==> src/rtl/wb_port_arbiter.sv <==
// rtl/wb_port_arbiter.sv - shares the register-file write port between the MEM/WB pipeline and a long-latency unit
module wb_port_arbiter #(
    parameter int DATA_W     = 32,
    parameter int ADDR_W     = 7,
    parameter int STARVE_MAX = 4
) (
    input  logic              clk,
    input  logic              rst,
    input  logic              PipeValid,
    input  logic [ADDR_W-1:0] PipeAddr,
    input  logic [DATA_W-1:0] PipeData,
    input  logic              UnitValid,
    input  logic [ADDR_W-1:0] UnitAddr,
    input  logic [DATA_W-1:0] UnitData,
    output logic              UnitReady,
    output logic              StallPipe,
    output logic              WrEn,
    output logic [ADDR_W-1:0] WrAddr,
    output logic [DATA_W-1:0] WrData
);

    typedef enum logic [1:0] {
        S_IDLE  = 2'd0,
        S_HELD  = 2'd1,
        S_FORCE = 2'd2
    } state_e;

    localparam logic [3:0] STARVE_LIM = 4'(STARVE_MAX);

    state_e            state_q, state_d;
    logic [3:0]        cnt_q, cnt_d;
    logic [ADDR_W-1:0] buf_addr_q, buf_addr_d;
    logic [DATA_W-1:0] buf_data_q, buf_data_d;
    logic              wr_en_q;
    logic [ADDR_W-1:0] wr_addr_q;
    logic [DATA_W-1:0] wr_data_q;

    logic              sel_en;
    logic [ADDR_W-1:0] sel_addr;
    logic [DATA_W-1:0] sel_data;
    logic              unit_ready;
    logic              stall_pipe;
    logic              transfer;
    logic [3:0]        cnt_inc;

    assign transfer = UnitValid && unit_ready;
    assign cnt_inc  = cnt_q + 4'd1;

    always_ff @(posedge clk) begin
        if (rst) begin
            state_q    <= S_IDLE;
            cnt_q      <= 4'd0;
            buf_addr_q <= '0;
            buf_data_q <= '0;
        end else begin
            state_q    <= state_d;
            cnt_q      <= cnt_d;
            buf_addr_q <= buf_addr_d;
            buf_data_q <= buf_data_d;
        end
    end

    always_comb begin
        state_d    = state_q;
        cnt_d      = cnt_q;
        buf_addr_d = buf_addr_q;
        buf_data_d = buf_data_q;
        sel_en     = 1'b0;
        sel_addr   = PipeAddr;
        sel_data   = PipeData;
        case (state_q)
            S_IDLE: begin
                if (PipeValid) begin
                    sel_en = 1'b1;
                    // A losing result for r0 would be discarded anyway, so never buffer it.
                    if (transfer && (UnitAddr != '0)) begin
                        buf_addr_d = UnitAddr;
                        buf_data_d = UnitData;
                        cnt_d      = 4'd0;
                        state_d    = S_HELD;
                    end
                end else if (transfer) begin
                    sel_en   = 1'b1;
                    sel_addr = UnitAddr;
                    sel_data = UnitData;
                end
            end
            S_HELD: begin
                sel_en = 1'b1;
                if (!PipeValid) begin
                    sel_addr = buf_addr_q;
                    sel_data = buf_data_q;
                    state_d  = S_IDLE;
                end else if (PipeAddr == buf_addr_q) begin
                    state_d = S_IDLE;
                end else begin
                    cnt_d = (cnt_q == STARVE_LIM) ? cnt_q : cnt_inc;
                    if (cnt_inc == STARVE_LIM) begin
                        state_d = S_FORCE;
                    end
                end
            end
            S_FORCE: begin
                // Pipeline is frozen this cycle, so its entry is simply replayed later.
                sel_en   = 1'b1;
                sel_addr = buf_addr_q;
                sel_data = buf_data_q;
                state_d  = S_IDLE;
            end
            default: begin
                state_d = S_IDLE;
            end
        endcase
    end

    always_comb begin
        unit_ready = 1'b0;
        stall_pipe = 1'b0;
        if (!rst) begin
            unit_ready = (state_q == S_IDLE);
            stall_pipe = (state_q == S_FORCE);
        end
    end

    always_ff @(posedge clk) begin
        if (rst) begin
            wr_en_q   <= 1'b0;
            wr_addr_q <= '0;
            wr_data_q <= '0;
        end else begin
            wr_en_q <= sel_en && (sel_addr != '0);
            if (sel_en && (sel_addr != '0)) begin
                wr_addr_q <= sel_addr;
                wr_data_q <= sel_data;
            end
        end
    end

    assign UnitReady = unit_ready;
    assign StallPipe = stall_pipe;
    assign WrEn      = wr_en_q;
    assign WrAddr    = wr_addr_q;
    assign WrData    = wr_data_q;

endmodule

==> config.mk <==
export PLATFORM = ihp-sg13g2
export DESIGN_NAME = wb_port_arbiter
export DESIGN_NICKNAME = d
export VERILOG_FILES = /design/src/rtl/wb_port_arbiter.sv
export SDC_FILE = /design/constraint.sdc
export NUM_CORES = 1
export LEC_CHECK = 0
export ABC_AREA = 1
export BUFFER_PORTS_ARGS = -buffer_cell sg13g2_buf_2
export CAP_MARGIN = 0
export CORE_MARGIN = 24
export CORE_UTILIZATION = 56
export CTS_BUF_LIST = sg13g2_buf_4
export CTS_CLUSTER_DIAMETER = 100
export CTS_CLUSTER_SIZE = 5
export DETAILED_ROUTE_END_ITERATION = 16
export PLACE_DENSITY = 0.92
export SLEW_MARGIN = 25
export SYNTH_ARGS = -nofsm -noshare
export SYNTH_HDL_FRONTEND = slang
export SYNTH_SLANG_ARGS = --single-unit
==> constraint.sdc <==
create_clock -name clk -period 2.3 [get_ports clk]
set_clock_uncertainty 0.2 [all_clocks]
set_input_delay 0.46 -clock clk [delete_from_list [all_inputs] [get_ports clk]]
set_output_delay 0.46 -clock clk [all_outputs]
set_load 0.005 [all_outputs]
[Word-level counts from Yosys, hierarchy flattened]
Cells that the tools add are included.
Widths: inputs -> output; s select.
Storage, ports and cells
  word-level logic and storage cells: 55
  input port bits: 82
  register bits: 85
  output and inout bits: 42
Cells by class
  muxes and demuxes: 25
  reduce and logical (&&, ||, !) cells: 11
  $add $sub $neg: 1
  equality and inequality tests: 11
Operators with widths (count)
  $mux 32: 3
  $pmux 32 s3: 1
  $mux 7: 3
  $pmux 7 s3: 1
  $mux 4: 5
  $reduce_bool 7->1: 2
  $mux 2: 5
  $ne 2x2->1 const B: 5
  $eq 4x3->1 const B: 2
  $pmux 4 s2: 1
  $eq 7x7->1: 1
  $reduce_and 3->1: 2
  $reduce_and 6->1: 1
  $add 4x1->4 const B: 1
  $mux 1: 4
  $ne 4x4->1 const B: 1
  $pmux 2 s2: 1
  $logic_and 1x1->1: 3
  $eq 2x1->1 const B: 1
  $eq 2x2->1 const B: 1
  $logic_not 2->1: 1
  $pmux 1 s2: 1
  $reduce_bool 2->1: 1
  $reduce_or 2->1: 1

[Longest topological paths before layout]
Gate-level depths: netlist of the first run.
  depth in word-level cells: 8
  gate-level depth with buffers: 17
  gate-level depth less buffers: 13

[Least setup slack after synthesis of the first run]
Ideal clock, no wire load.
  path kind: input -> register
  from: input rst
  to: register wr_addr_q[0], in the netlist WrAddr[0]
  data required time: 1.980 ns
  data arrival time: 1.483 ns
  buffers on the path: 5
  stages: 16
  slack: 0.497 ns
  library setup time: 0.120 ns
  path through: buf_8 > inv_8 > nand4_1 > buf_4 > nand2_2 > buf_8 > nor2b_1 > nor2_2 > nand2_1 > nor2_2 > nand2_2 > buf_4 > buf_8 > nand3_1 > nand2_1 > nor2b_1
On the way
  word-level cells in the longest chain between the ends: 7
  elaborated cells between the ends (all ways): 10
  those cells by class: mux (7); reduce/logical (3)
Ends and longest elaborated chain
  start, declared: line 8  | input logic rst,
  $mux 1: line 119  | if (!rst) begin
  $logic_and 1x1->1: line 46  | assign transfer = UnitValid && unit_ready;
  $mux 7: line 82  | end else if (transfer) begin
  $mux 7: line 73  | if (PipeValid) begin
  $pmux 7 s3: line 71  | case (state_q)
  $reduce_bool 7->1: line 132  | if (sel_en && (sel_addr != '0)) begin
  $logic_and 1x1->1: line 132
  end signal, assigned: line 133  | wr_addr_q <= sel_addr;
  end, declared: line 35  | logic [ADDR_W-1:0] wr_addr_q;
Several ways; a longest one is shown, not always the timed one.
A chain may end at the register's enable or synchronous reset.

[Final worst setup path of the first run]
  from: register state_q[1]
  to: register wr_data_q[12], in the netlist WrData[12]
On the way
  word-level cells in the longest chain between the ends: 8
  elaborated cells between the ends (all ways): 17
  those cells by class: eq/ne (2); mux (10); reduce/logical (5)
Ends and longest elaborated chain
  start, declared: line 30  | state_e state_q, state_d;
  start signal, assigned: line 56  | state_q <= state_d;
  $logic_not 2->1: line 71, 120
  $mux 1: line 119
  $logic_and 1x1->1: line 46
  $mux 7: line 82
  $mux 7: line 73
  $pmux 7 s3: line 71
  $reduce_bool 7->1: line 132
  $logic_and 1x1->1: line 132
  end signal, assigned: line 134  | wr_data_q <= sel_data;
  end, declared: line 36  | logic [DATA_W-1:0] wr_data_q;
Several ways; a longest one is shown, not always the timed one.

==> results of run 1 <==
logic make-up after synthesis:
logic type                after synthesis  synth area share (%)
other                                   1                0.0826
AOI/OAI and AO/OA                     125                  15.0
and+or+nand+nor                       269                  28.1
xor gates and xnor gates                3                 0.496
buffers and inverters                  99                  8.92
DFF                                    85                  47.4
cell usage in the layout (no fill, tap or decap):
master / netlist / final
nor2_1: 15 / 15
tiehi: 1 / 85
a221oi_1: 34 / 34
inv_8: 1 / 1
a21oi_1: 46 / 46
buf_1: 29 / 58
nand2b_1: 13 / 13
nor2b_1: 76 / 76
nor2_2: 7 / 7
inv_1: 52 / 63
xnor2_1: 2 / 2
inv_2: 1 / 1
nor3_1: 4 / 4
nand2_2: 4 / 4
nor4_1: 1 / 1
dfrbpq_1: 85 / 85
buf_2: 5 / 128
buf_4: 3 / 17
xor2_1: 1 / 1
inv_4: 1 / 1
nand4_1: 1 / 1
nand2_1: 67 / 67
o21ai_1: 44 / 44
and3_1: 1 / 1
nand3_1: 53 / 53
nand2b_2: 27 / 27
a22oi_1: 1 / 1
buf_8: 7 / 1
worst max-delay path by stage:
| stage | slack, ns | start | end |
|---|---|---|---|
| after floorplan | 0.50 | rst | WrAddr[0]$_SDFFE_PP0P_ |
| after global placement | 0.23 | PipeValid | WrData[10]$_SDFFE_PP0P_ |
| after detailed placement | 0.12 | PipeValid | WrData[12]$_SDFFE_PP0P_ |
| after CTS | 0.36 | state_q[1]$_SDFFE_PP0P_ | WrData[7]$_SDFFE_PP0P_ |
| after global routing | 0.14 | state_q[1]$_SDFFE_PP0P_ | WrData[7]$_SDFFE_PP0P_ |
| final | 0.34 | state_q[1]$_SDFFE_PP0P_ | WrData[12]$_SDFFE_PP0P_ |
power groups by stage:
stage               clock, W  combinational [W]  sequential (W)
floorplan                  0           0.000311         0.00218
global placement           0           0.000470         0.00218
global route        0.000709           0.000547         0.00217
detailed placement         0           0.000487         0.00219
finish              0.000637           0.000492         0.00216
CTS                 0.000653           0.000491         0.00216
critical path, cell delays in order (launching register included):
cell      delay [ns]
dfrbpq_1        0.23
nor2_2          0.10
nand3_1         0.15
nor2_1          0.23
nand2_1         0.09
nand2_1         0.07
nor2_2          0.04
nand2_1         0.05
nor2_2          0.03
nand2_2         0.05
buf_1           0.16
buf_1           0.20
nand3_1         0.14
nand2_1         0.06
nor2b_1         0.04
through the flow:
step,power (W),worst slack [ns],util (%),std cells
2_1_floorplan,0.00249,0.497,-,666
3_3_place_gp,0.00265,0.230,69.8,809
3_5_place_dp,0.00267,0.115,69.8,809
4_1_cts,0.00331,0.355,71.8,837
5_1_grt,0.00342,0.142,71.8,837
6_report,0.00329,0.339,71.8,837
layer usage:
layer | global-route usage [%] | share of wire, %
Metal2 | 24.2 | 54
Metal3 | 13.0 | 41
Metal4 | 0.408 | 5.5
Metal5 | 0 | 0.16
registers in the layout, indices dropped and copies added (netlist names):
signal and count:
WrEn 1, buf_addr_q 7, state_q 2, buf_data_q 32
WrData 32, cnt_q 4, WrAddr 7
final cells by class:
cell class	instances	area (um2)
Clock inverter	11	59.9
Timing Repair Buffer	187	1610
Tie cell	85	617
Multi-Input combinational cell	397	3830
Inverter	55	319
Clock buffer	17	247
Sequential cell	85	4160
Fill cell	701	4250
==> impl_summary.txt, run 1 <==
----------------------------------------------------
[Global routing]
  Via count of the first global-routing pass ... ~4,800
  First-pass GRT wire length ... around 32 mm
  Global-route congestion overflow total ... 0
  Global-route total usage across every layer ... under 10%
  Maximum number of pins on one net before global-route repair ... 17
  Number of antenna violations at the first check in global routing ... 0

[Clock network]
  TritonCTS Sinks ... between 80 and 90
  Post-CTS setup repair buffer count ... 0
  Count of instances resized after the clock tree is built ... 0
  Clock tree from TritonCTS ... done
  Clock insertion delay at the later pin of the skew report ... 0.29 ns
  TritonCTS buffer count ... 17
  Max Buffers Root-to-Sink ... 2
  Clk pin slew, worst setup/hold paths ... ~0.05 ns
  Root buffer cell ... buf_4
  Hold-fix buffers, CTS ... 0
  H-tree levels ... 4

[Power]
  Internal ... around 0.0027 W
  Power density normalized to cell area ... 303 nW/um2
  Share of total power in sequential cells ... ~66%
  Leak Pwr ... between 300 and 400 nW
  Clock power share ... 19.4%
  Portion of total power attributed to combinational logic ... 14.9%
  Switching component of the power ... approximately 0.00063 W
  IR drop worst, VDD ... between 6000 and 7000 uV
  Switch share ... roughly a fifth

[Synthesis]
  Cell count after synthesis ... roughly 580
  Number of distinct library cell variants in the gate-level netlist after synthesis ... 28
  Sequential-to-total area share from yosys stat ... 47.4%
  Top cells by area, synth ... dfrbpq_1, nor2b_1, a221oi_1, nand2_1, nand3_1
  Top FF cell, synth ... dfrbpq_1
  Number of warnings issued by yosys ... 1
  Area fraction of the dominant cell type after synthesis ... approximately 47%
  Number of synthesized register bits ... 85
  Biggest area consumer among synthesized cells ... dfrbpq_1
  Most numerous cell in the Yosys netlist ... dfrbpq_1
  Cell Area, Synth ... 8790 um2
  Synth cell count leaders ... dfrbpq_1, nor2b_1, nand2_1
  Mean instance size in the synthesized netlist ... 15.1 um2

[Drt]
  Via Count ... ~4,800
  Count of nets left with antenna violations after detail routing ... 0
  Initial detailed-routing violation count ... between 300 and 400
  Length of routed wiring on Metal2 ... ~11 mm
  Metal4 WL post-DR ... around 1.1 mm
  WL/cell ... 24.3 um
  DRC violations left ... 0
  Number of detailed-routing iterations run before antenna repair ... 4
  Average vias per placed instance ... 5.68
  DR WL Metal3 ... 8.25 mm
  Routed wire length ... around 20 mm

[Placement]
  DP Wirelength ... approximately 17 mm
  Port-buffer cells ... 123
  Final Wtd Congestion ... 0.535
  Cell area after placement ... ~11,000 um2

[Critical path]
  Crit-path max FO ... 8
  CP required ... roughly 2.3 ns
  Origin of the critical flop-to-flop path ... state_q[1]$_SDFFE_PP0P_
  Data arrival time of the critical path ... between 1.5 and 2 ns
  Critical path start-end classification ... reg -> reg
  Worst reg2reg setup slack ... approximately 0.34 ns
  Category of the worst setup path launch point ... register
  Kind of end point of the critical path ... register
  Depth of the worst register-to-register path ... 14
  Critical R2R Capture ... WrData[12]$_SDFFE_PP0P_

[Min path]
  Kind of path behind the tightest hold check ... reg -> reg
  Worst hold stages ... 2
  Launch point of the worst hold path ... buf_data_q[16]$_SDFFE_PP0P_
  Endpoint of the worst hold path ... buf_data_q[16]$_SDFFE_PP0P_

[Finish]
  Nets@finish ... 910
  Non-Filler Cell Area, Final ... roughly 11,000 um2
  Layout cell share with drive strength beyond 1 ... 22.3%
  Antenna cell count ... 0
  Area added between synthesis and finish ... 23.4%

[Floorplan]
  Number of top-level pins ... 124
  Horizontal die dimension ... 173 um
  Die Outline Area ... roughly 30,000 um2
  Initial Utilization ... between 50% and 60%
  Number of core rows ... 32
  Area inside the core boundary ... about 15,000 um2
  Height of the die ... between 150 and 200 um
  Well-tap cell count ... 0

[STA]
  Setup repair after global routing missed its margin ... false
  Number of hold-slack violations in the final timing report ... 0
  Minimum period implied by the final worst setup slack ... between 1.5 and 2 ns
  Final Max Slew Viols ... 0
  Hold slack ... 0.0951 ns
  Setup-violating endpoint count in the final report ... 0
  Total negative setup slack ... 0 ns
  Tightest slew margin relative to the limit ... between 80 and 90%
  Post-route fraction of the period consumed by the critical path ... approximately 85%
  Number of max-fanout violations in the final report ... 1
  Slew of the pin with the lowest slew margin ... between 0.3 and 0.4 ns
  Timing-limited maximum frequency ... just over 0.5 GHz

[Flow run]
  Number of maximum-capacitance violations ... 0

[Outcome]
  Violations in the final reports ... fanout limit
  Run status ... finished with violations

----------------------------------------------------
(Power assumes the default switching activity.)
==> run 2: changes to the inputs <==
- PLACE_DENSITY: 0.92 -> 0.83
==> run 2 against run 1 <==
The flow still finishes with violations (fanout limit). Wire length fell by 3.8%. Utilization rose by 0.23 points. Clock power rose by 1%. Combinational power barely moved. Clock-buffer cell count did not move. Global-route usage fell by 0.32 points. Setup slack got worse by 0.0014 ns. Register-to-register slack barely moved. Sequential cell count did not move. Power rose by 0.20%.
==> impl_summary.txt, run 2 (synthesized netlist as in run 1, its figures left out) <==
----------------------------------------------------
[Global routing]
  First-pass GRT wire length ... 30.9 mm (-3.0%)
  Global-route congestion overflow total ... 0 (unchanged)
  Maximum number of pins on one net before global-route repair ... 17 (unchanged)
  Number of antenna violations at the first check in global routing ... 0 (unchanged)
  Global-route total usage across every layer ... 8.76% (-0.32 points)
  Via count of the first global-routing pass ... 4,793 (+0.31%)

[Finish]
  Post-Route Utilization ... 72.1% (+0.23 points)
  Antenna cell count ... 0 (unchanged)
  Nets@finish ... 910 (unchanged)
  Commonest non-fill, non-tap cell in the layout ... buf_2
  Layout cell share with drive strength beyond 1 ... 22.3% (unchanged)
  Area added between synthesis and finish ... 23.8%
  Top library cells by usage in the layout, fill and taps aside ... buf_2, dfrbpq_1, tiehi, nor2b_1, nand2_1

[Drt]
  Via Count ... 4,628 (-2.6%)
  DRC violations left ... 0 (unchanged)
  Number of detailed-routing iterations run before antenna repair ... 4 (unchanged)
  Average vias per placed instance ... 5.53 (-2.6%)
  Initial detailed-routing violation count ... 357 (+12%)
  Count of nets left with antenna violations after detail routing ... 0 (unchanged)
  Routed wire length ... 19.6 mm (-3.8%)
  WL/cell ... 23.4 um (-3.8%)

[Floorplan]
  Height of the die ... 173 um (unchanged)
  Die Outline Area ... 30,000 um2 (unchanged)
  Well-tap cell count ... 0 (unchanged)
  Area inside the core boundary ... 15,100 um2 (unchanged)
  Horizontal die dimension ... 173 um (unchanged)
  Initial Utilization ... 58.2% (unchanged)
  Number of core rows ... 32 (unchanged)
  Number of top-level pins ... 124 (unchanged)

[Critical path]
  Largest stage delay on the critical path ... 0.26 ns (+0.03 ns)
  Crit-path max FO ... 8 (unchanged)
  Critical path start-end classification ... reg -> reg
  Category of the worst setup path launch point ... register
  CP required ... 2.28 ns (about the same)
  CP cell instances ... nor2_2 -> nand2_1 -> nand2_1 -> inv_4 -> nand2_2 -> nor2b_1 -> nor2_2 -> nand2_1 -> nor2_2 -> nand2_2 -> buf_1 -> buf_1 -> nand3_1 -> nand2_1 -> nor2b_1
  Library cell contributing the largest single delay on the critical path ... dfrbpq_1
  Data arrival time of the critical path ... 1.94 ns (about the same)
  Most repeated library cell on the critical path ... nand2_1
  Kind of end point of the critical path ... register

[STA]
  Final Max Slew Viols ... 0 (unchanged)
  Slew of the pin with the lowest slew margin ... 0.289 ns (-0.0350 ns)
  Setup repair after global routing missed its margin ... false
  Setup-violating endpoint count in the final report ... 0 (unchanged)
  Total negative setup slack ... 0 ns (unchanged)
  Min setup slack post-route ... 0.338 ns (-0.00142 ns)
  Post-route fraction of the period consumed by the critical path ... 85.3% (about the same)
  Number of max-fanout violations in the final report ... 1 (unchanged)
  Timing-limited maximum frequency ... 0.510 GHz (about the same)
  Number of hold-slack violations in the final timing report ... 0 (unchanged)
  Minimum period implied by the final worst setup slack ... 1.96 ns (+0.00143 ns)
  Tightest slew margin relative to the limit ... 88.5% (+1.4 points)

[Power]
  Power density normalized to cell area ... 303 nW/um2 (-0.12%)
  Leak Pwr ... 315 nW (-4.9%)
  IR drop worst, VDD ... 5140 uV (-26%)

[Placement]
  Setup slack at placement ... 0.0826 ns (-0.0325 ns)
  DP Wirelength ... 16.1 mm (-3.3%)
  Final Wtd Congestion ... 0.564 (+5.6%)
  Port-buffer cells ... 123 (unchanged)

[Clock network]
  Root buffer cell ... buf_4
  H-tree levels ... 4 (unchanged)
  Post-CTS setup repair buffer count ... 0 (unchanged)
  TritonCTS buffer count ... 17 (unchanged)
  Clock tree from TritonCTS ... done
  Clk pin slew, worst setup/hold paths ... 0.05 ns (about the same)
  Hold-fix buffers, CTS ... 0 (unchanged)
  TritonCTS Sinks ... 85 (unchanged)
  Count of instances resized after the clock tree is built ... 0 (unchanged)
  Clock insertion delay at the later pin of the skew report ... 0.29 ns (about the same)
  Max Buffers Root-to-Sink ... 2 (unchanged)

[Outcome]
  Violations in the final reports ... fanout limit
  Run status ... finished with violations

[Flow run]
  Number of maximum-capacitance violations ... 0 (unchanged)

[Min path]
  Kind of path behind the tightest hold check ... reg -> reg

----------------------------------------------------
run 2: worst max-delay path, delay by kind of cell, from the launching register on:
| kind | cells | cell delay, ns |
|---|---|---|
| and+or+nand+nor | 12 | 0.93 |
| buffers and inverters | 3 | 0.45 |
| DFF | 1 | 0.26 |
run 2: report_power, final:
group	switching (W)	internal [W]
Combinational	0.000242	0.000250
Clock	0.000361	0.000285
Sequential	0.0000340	0.00212
run 2: layout make-up:
type	count	area (um2)
clock buffers	17	247
clock inverters	11	59.9
flip-flops and latches	85	4160
tie cells	85	617
fillers	757	4220
inverters	55	319
multi-input cells	397	3830
repair buffers	187	1640
run 2: layer usage:
metal | up-vias | track usage [%] | routed length [um]
Metal1 | 2417 | - | -
Metal2 | 2089 | 22.2 | 10300
Metal3 | 122 | 13.7 | 8640
Metal4 | 0 | 0.131 | 649
Metal5 | - | 0 | 0
run 2: through the flow:
step	hold slack [ns]	cell area, um2	power [W]	instances
3_5_place_dp	0.0814	10600	0.00268	809
5_1_grt	0.115	10900	0.00343	837
2_1_floorplan	0.0665	9390	0.00249	666
6_report	0.0919	10900	0.00330	837
3_3_place_gp	0.0748	10600	0.00266	809
4_1_cts	0.0949	10900	0.00331	837
run 2: path summary, 6_finish.rpt:
kind | start | endpoint | slack, ns | cells after the start
worst max-delay path | state_q[1]$_SDFFE_PP0P_ | WrData[18]$_SDFFE_PP0P_ | 0.34 | 15
worst min-delay path | buf_data_q[4]$_SDFFE_PP0P_ | buf_data_q[4]$_SDFFE_PP0P_ | 0.09 | 2
worst max register to register | state_q[1]$_SDFFE_PP0P_ | WrData[18]$_SDFFE_PP0P_ | 0.34 | 15
worst min register to register | buf_data_q[4]$_SDFFE_PP0P_ | buf_data_q[4]$_SDFFE_PP0P_ | 0.09 | 2
==> run 3: changes to the inputs <==
- MAX_ROUTING_LAYER: default -> Metal4
==> run 3 against run 2 <==
Sequential share of layout area unchanged. Wire length rose by 0.33%. First-iteration DRC count fell by 14%. Cell count is the same. Sequential cell count stayed put. The run still ends with fanout limit unresolved. Hold slack improved by 0.0028 ns.
==> impl_summary.txt, run 3 (synthesized netlist as in run 1, its figures left out) <==
----------------------------------------------------
[Outcome]
  Run status ... finished with violations
  Violations in the final reports ... fanout limit

[Power]
  Portion of total power attributed to combinational logic ... 14.9% (about the same)
  Power density normalized to cell area ... 304 nW/um2 (+0.15%)
  Share of total power in sequential cells ... 65.4% (about the same)
  Final total power ... 0.00330 W (+0.15%)
  IR drop worst, VDD ... 5210 uV (+1.4%)
  Internal ... 0.00266 W (about the same)
  Switch share ... 19.4% (+0.13 points)
  Clock power share ... 19.7% (about the same)
  Leak Pwr ... 315 nW (unchanged)
  Switching component of the power ... 0.000642 W (+0.80%)

[Flow run]
  Number of maximum-capacitance violations ... 0 (unchanged)

[Drt]
  DRC violations left ... 0 (unchanged)
  Length of routed wiring on Metal2 ... 10.3 mm (+0.25%)
  Count of nets left with antenna violations after detail routing ... 0 (unchanged)
  DR WL Metal3 ... 8.62 mm (-0.27%)
  Initial detailed-routing violation count ... 308 (-14%)
  Number of detailed-routing iterations run before antenna repair ... 4 (unchanged)
  Routed wire length ... 19.6 mm (+0.33%)
  Average vias per placed instance ... 5.56 (+0.63%)
  Top routing layer in use ... Metal4
  Via Count ... 4,657 (+0.63%)
  WL/cell ... 23.5 um (+0.33%)
  Metal4 WL post-DR ... 709 um (+9.2%)

[Clock network]
  TritonCTS Sinks ... 85 (unchanged)
  Clock insertion delay at the later pin of the skew report ... 0.29 ns (about the same)
  H-tree levels ... 4 (unchanged)
  TritonCTS buffer count ... 17 (unchanged)
  Post-CTS setup repair buffer count ... 0 (unchanged)
  Clock tree from TritonCTS ... done
  Root buffer cell ... buf_4
  Hold-fix buffers, CTS ... 0 (unchanged)
  Clk pin slew, worst setup/hold paths ... 0.05 ns (about the same)
  Count of instances resized after the clock tree is built ... 0 (unchanged)
  Max Buffers Root-to-Sink ... 2 (unchanged)

[Placement]
  Final Wtd Congestion ... 0.704 (+25%)
  Port-buffer cells ... 123 (unchanged)
  DP Wirelength ... 16.1 mm (unchanged)
  Setup slack at placement ... 0.0826 ns (unchanged)
  Cell area after placement ... 10,600 um2 (unchanged)

[Floorplan]
  Horizontal die dimension ... 173 um (unchanged)
  Number of core rows ... 32 (unchanged)
  Initial Utilization ... 58.2% (unchanged)
  Die Outline Area ... 30,000 um2 (unchanged)
  Height of the die ... 173 um (unchanged)
  Number of top-level pins ... 124 (unchanged)
  Well-tap cell count ... 0 (unchanged)
  Area inside the core boundary ... 15,100 um2 (unchanged)

[Critical path]
  Top cell family by delay on the critical path ... simple AND/OR/NAND/NOR gates
  Largest stage delay on the critical path ... 0.26 ns (about the same)
  Crit-path max FO ... 8 (unchanged)
  Kind of end point of the critical path ... register
  Library cell contributing the largest single delay on the critical path ... dfrbpq_1
  Data arrival time of the critical path ... 1.94 ns (about the same)
  CP required ... 2.28 ns (about the same)
  Buffering stage count on the worst path with inverters included ... 3 (unchanged)
  CP cell instances ... nor2_2 -> nand2_1 -> nand2_1 -> inv_4 -> nand2_2 -> nor2b_1 -> nor2_2 -> nand2_1 -> nor2_2 -> nand2_2 -> buf_1 -> buf_1 -> nand3_1 -> nand2_1 -> nor2b_1
  Category of the worst setup path launch point ... register
  Most repeated library cell on the critical path ... nand2_1
  Critical path start-end classification ... reg -> reg

[Finish]
  Non-Filler Cell Area, Final ... 10,900 um2 (unchanged)
  Area added between synthesis and finish ... 23.8% (unchanged)
  Nets@finish ... 910 (unchanged)
  Filler cells ... 757 (unchanged)
  Layout cell share with drive strength beyond 1 ... 22.3% (unchanged)
  Commonest non-fill, non-tap cell in the layout ... buf_2
  Antenna cell count ... 0 (unchanged)
  Top library cells by usage in the layout, fill and taps aside ... buf_2, dfrbpq_1, tiehi, nor2b_1, nand2_1

[STA]
  Slew of the pin with the lowest slew margin ... 0.297 ns (+0.00747 ns)
  Post-route fraction of the period consumed by the critical path ... 85.0% (-0.30 points)
  Timing-limited maximum frequency ... 0.511 GHz (+0.35%)
  Number of max-fanout violations in the final report ... 1 (unchanged)
  Hold slack ... 0.0946 ns (+0.00276 ns)
  Minimum period implied by the final worst setup slack ... 1.96 ns (-0.00692 ns)
  Total negative setup slack ... 0 ns (unchanged)
  Number of hold-slack violations in the final timing report ... 0 (unchanged)
  Tightest slew margin relative to the limit ... 88.2% (-0.30 points)
  Setup repair after global routing missed its margin ... false
  Final Max Slew Viols ... 0 (unchanged)
  Min setup slack post-route ... 0.345 ns (+0.00692 ns)
  Setup-violating endpoint count in the final report ... 0 (unchanged)

[Global routing]
  Number of antenna violations at the first check in global routing ... 0 (unchanged)
  First-pass GRT wire length ... 31.0 mm (+0.28%)
  Maximum number of pins on one net before global-route repair ... 17 (unchanged)
  Via count of the first global-routing pass ... 4,865 (+1.5%)
  Global-route total usage across every layer ... 12.1% (+3.4 points)
  Global-route congestion overflow total ... 0 (unchanged)

[Min path]
  Kind of path behind the tightest hold check ... reg -> reg

----------------------------------------------------
## run 3: cell counts in the layout (fill, tap and decap cells not counted)
No cell type changed its count.
## run 3: area by class of cell
class	count	area [um2]	share of cell area, %
tie cells	85	617	5.67
clock inverters	11	59.9	0.550
flip-flops and latches	85	4160	38.3
clock buffers	17	247	2.27
inverters	55	319	2.94
multi-input cells	397	3830	35.2
repair buffers	187	1640	15.1
## run 3: final timing paths
path | depth (start not counted) | to | slack [ns] | startpoint
max | 15 | WrData[18]$_SDFFE_PP0P_ | 0.34 | state_q[1]$_SDFFE_PP0P_
min | 2 | buf_data_q[30]$_SDFFE_PP0P_ | 0.09 | buf_data_q[30]$_SDFFE_PP0P_
min reg2reg | 2 | buf_data_q[30]$_SDFFE_PP0P_ | 0.09 | buf_data_q[30]$_SDFFE_PP0P_
max reg2reg | 15 | WrData[18]$_SDFFE_PP0P_ | 0.34 | state_q[1]$_SDFFE_PP0P_
## run 3: worst min-delay path, delay by kind of cell (launching register included)
family,cells,cell delay [ns]
buffers and inverters,1,0.03
DFF,1,0.18
AOI/OAI and AO/OA,1,0.05
## run 3: stage by stage
stage,cells,util [%]
finish,837,72.1
global placement,809,70.0
floorplan,666,-
CTS,837,72.1
global route,837,72.1
detailed placement,809,70.0
## run 3: metal layers
layer	GRT usage (%)	vias to the layer above
Metal3	13.7	138
Metal4	0.131	0
Metal1	-	2416
Metal5	-	-
Metal2	22.1	2103
## run 3: power by group through the flow
stage / clock, W / combinational [W] / sequential, W
4_1_cts: 0.000661 / 0.000492 / 0.00216
6_report: 0.000650 / 0.000492 / 0.00216
2_1_floorplan: 0 / 0.000311 / 0.00218
3_5_place_dp: 0 / 0.000490 / 0.00219
5_1_grt: 0.000719 / 0.000547 / 0.00216
3_3_place_gp: 0 / 0.000477 / 0.00218
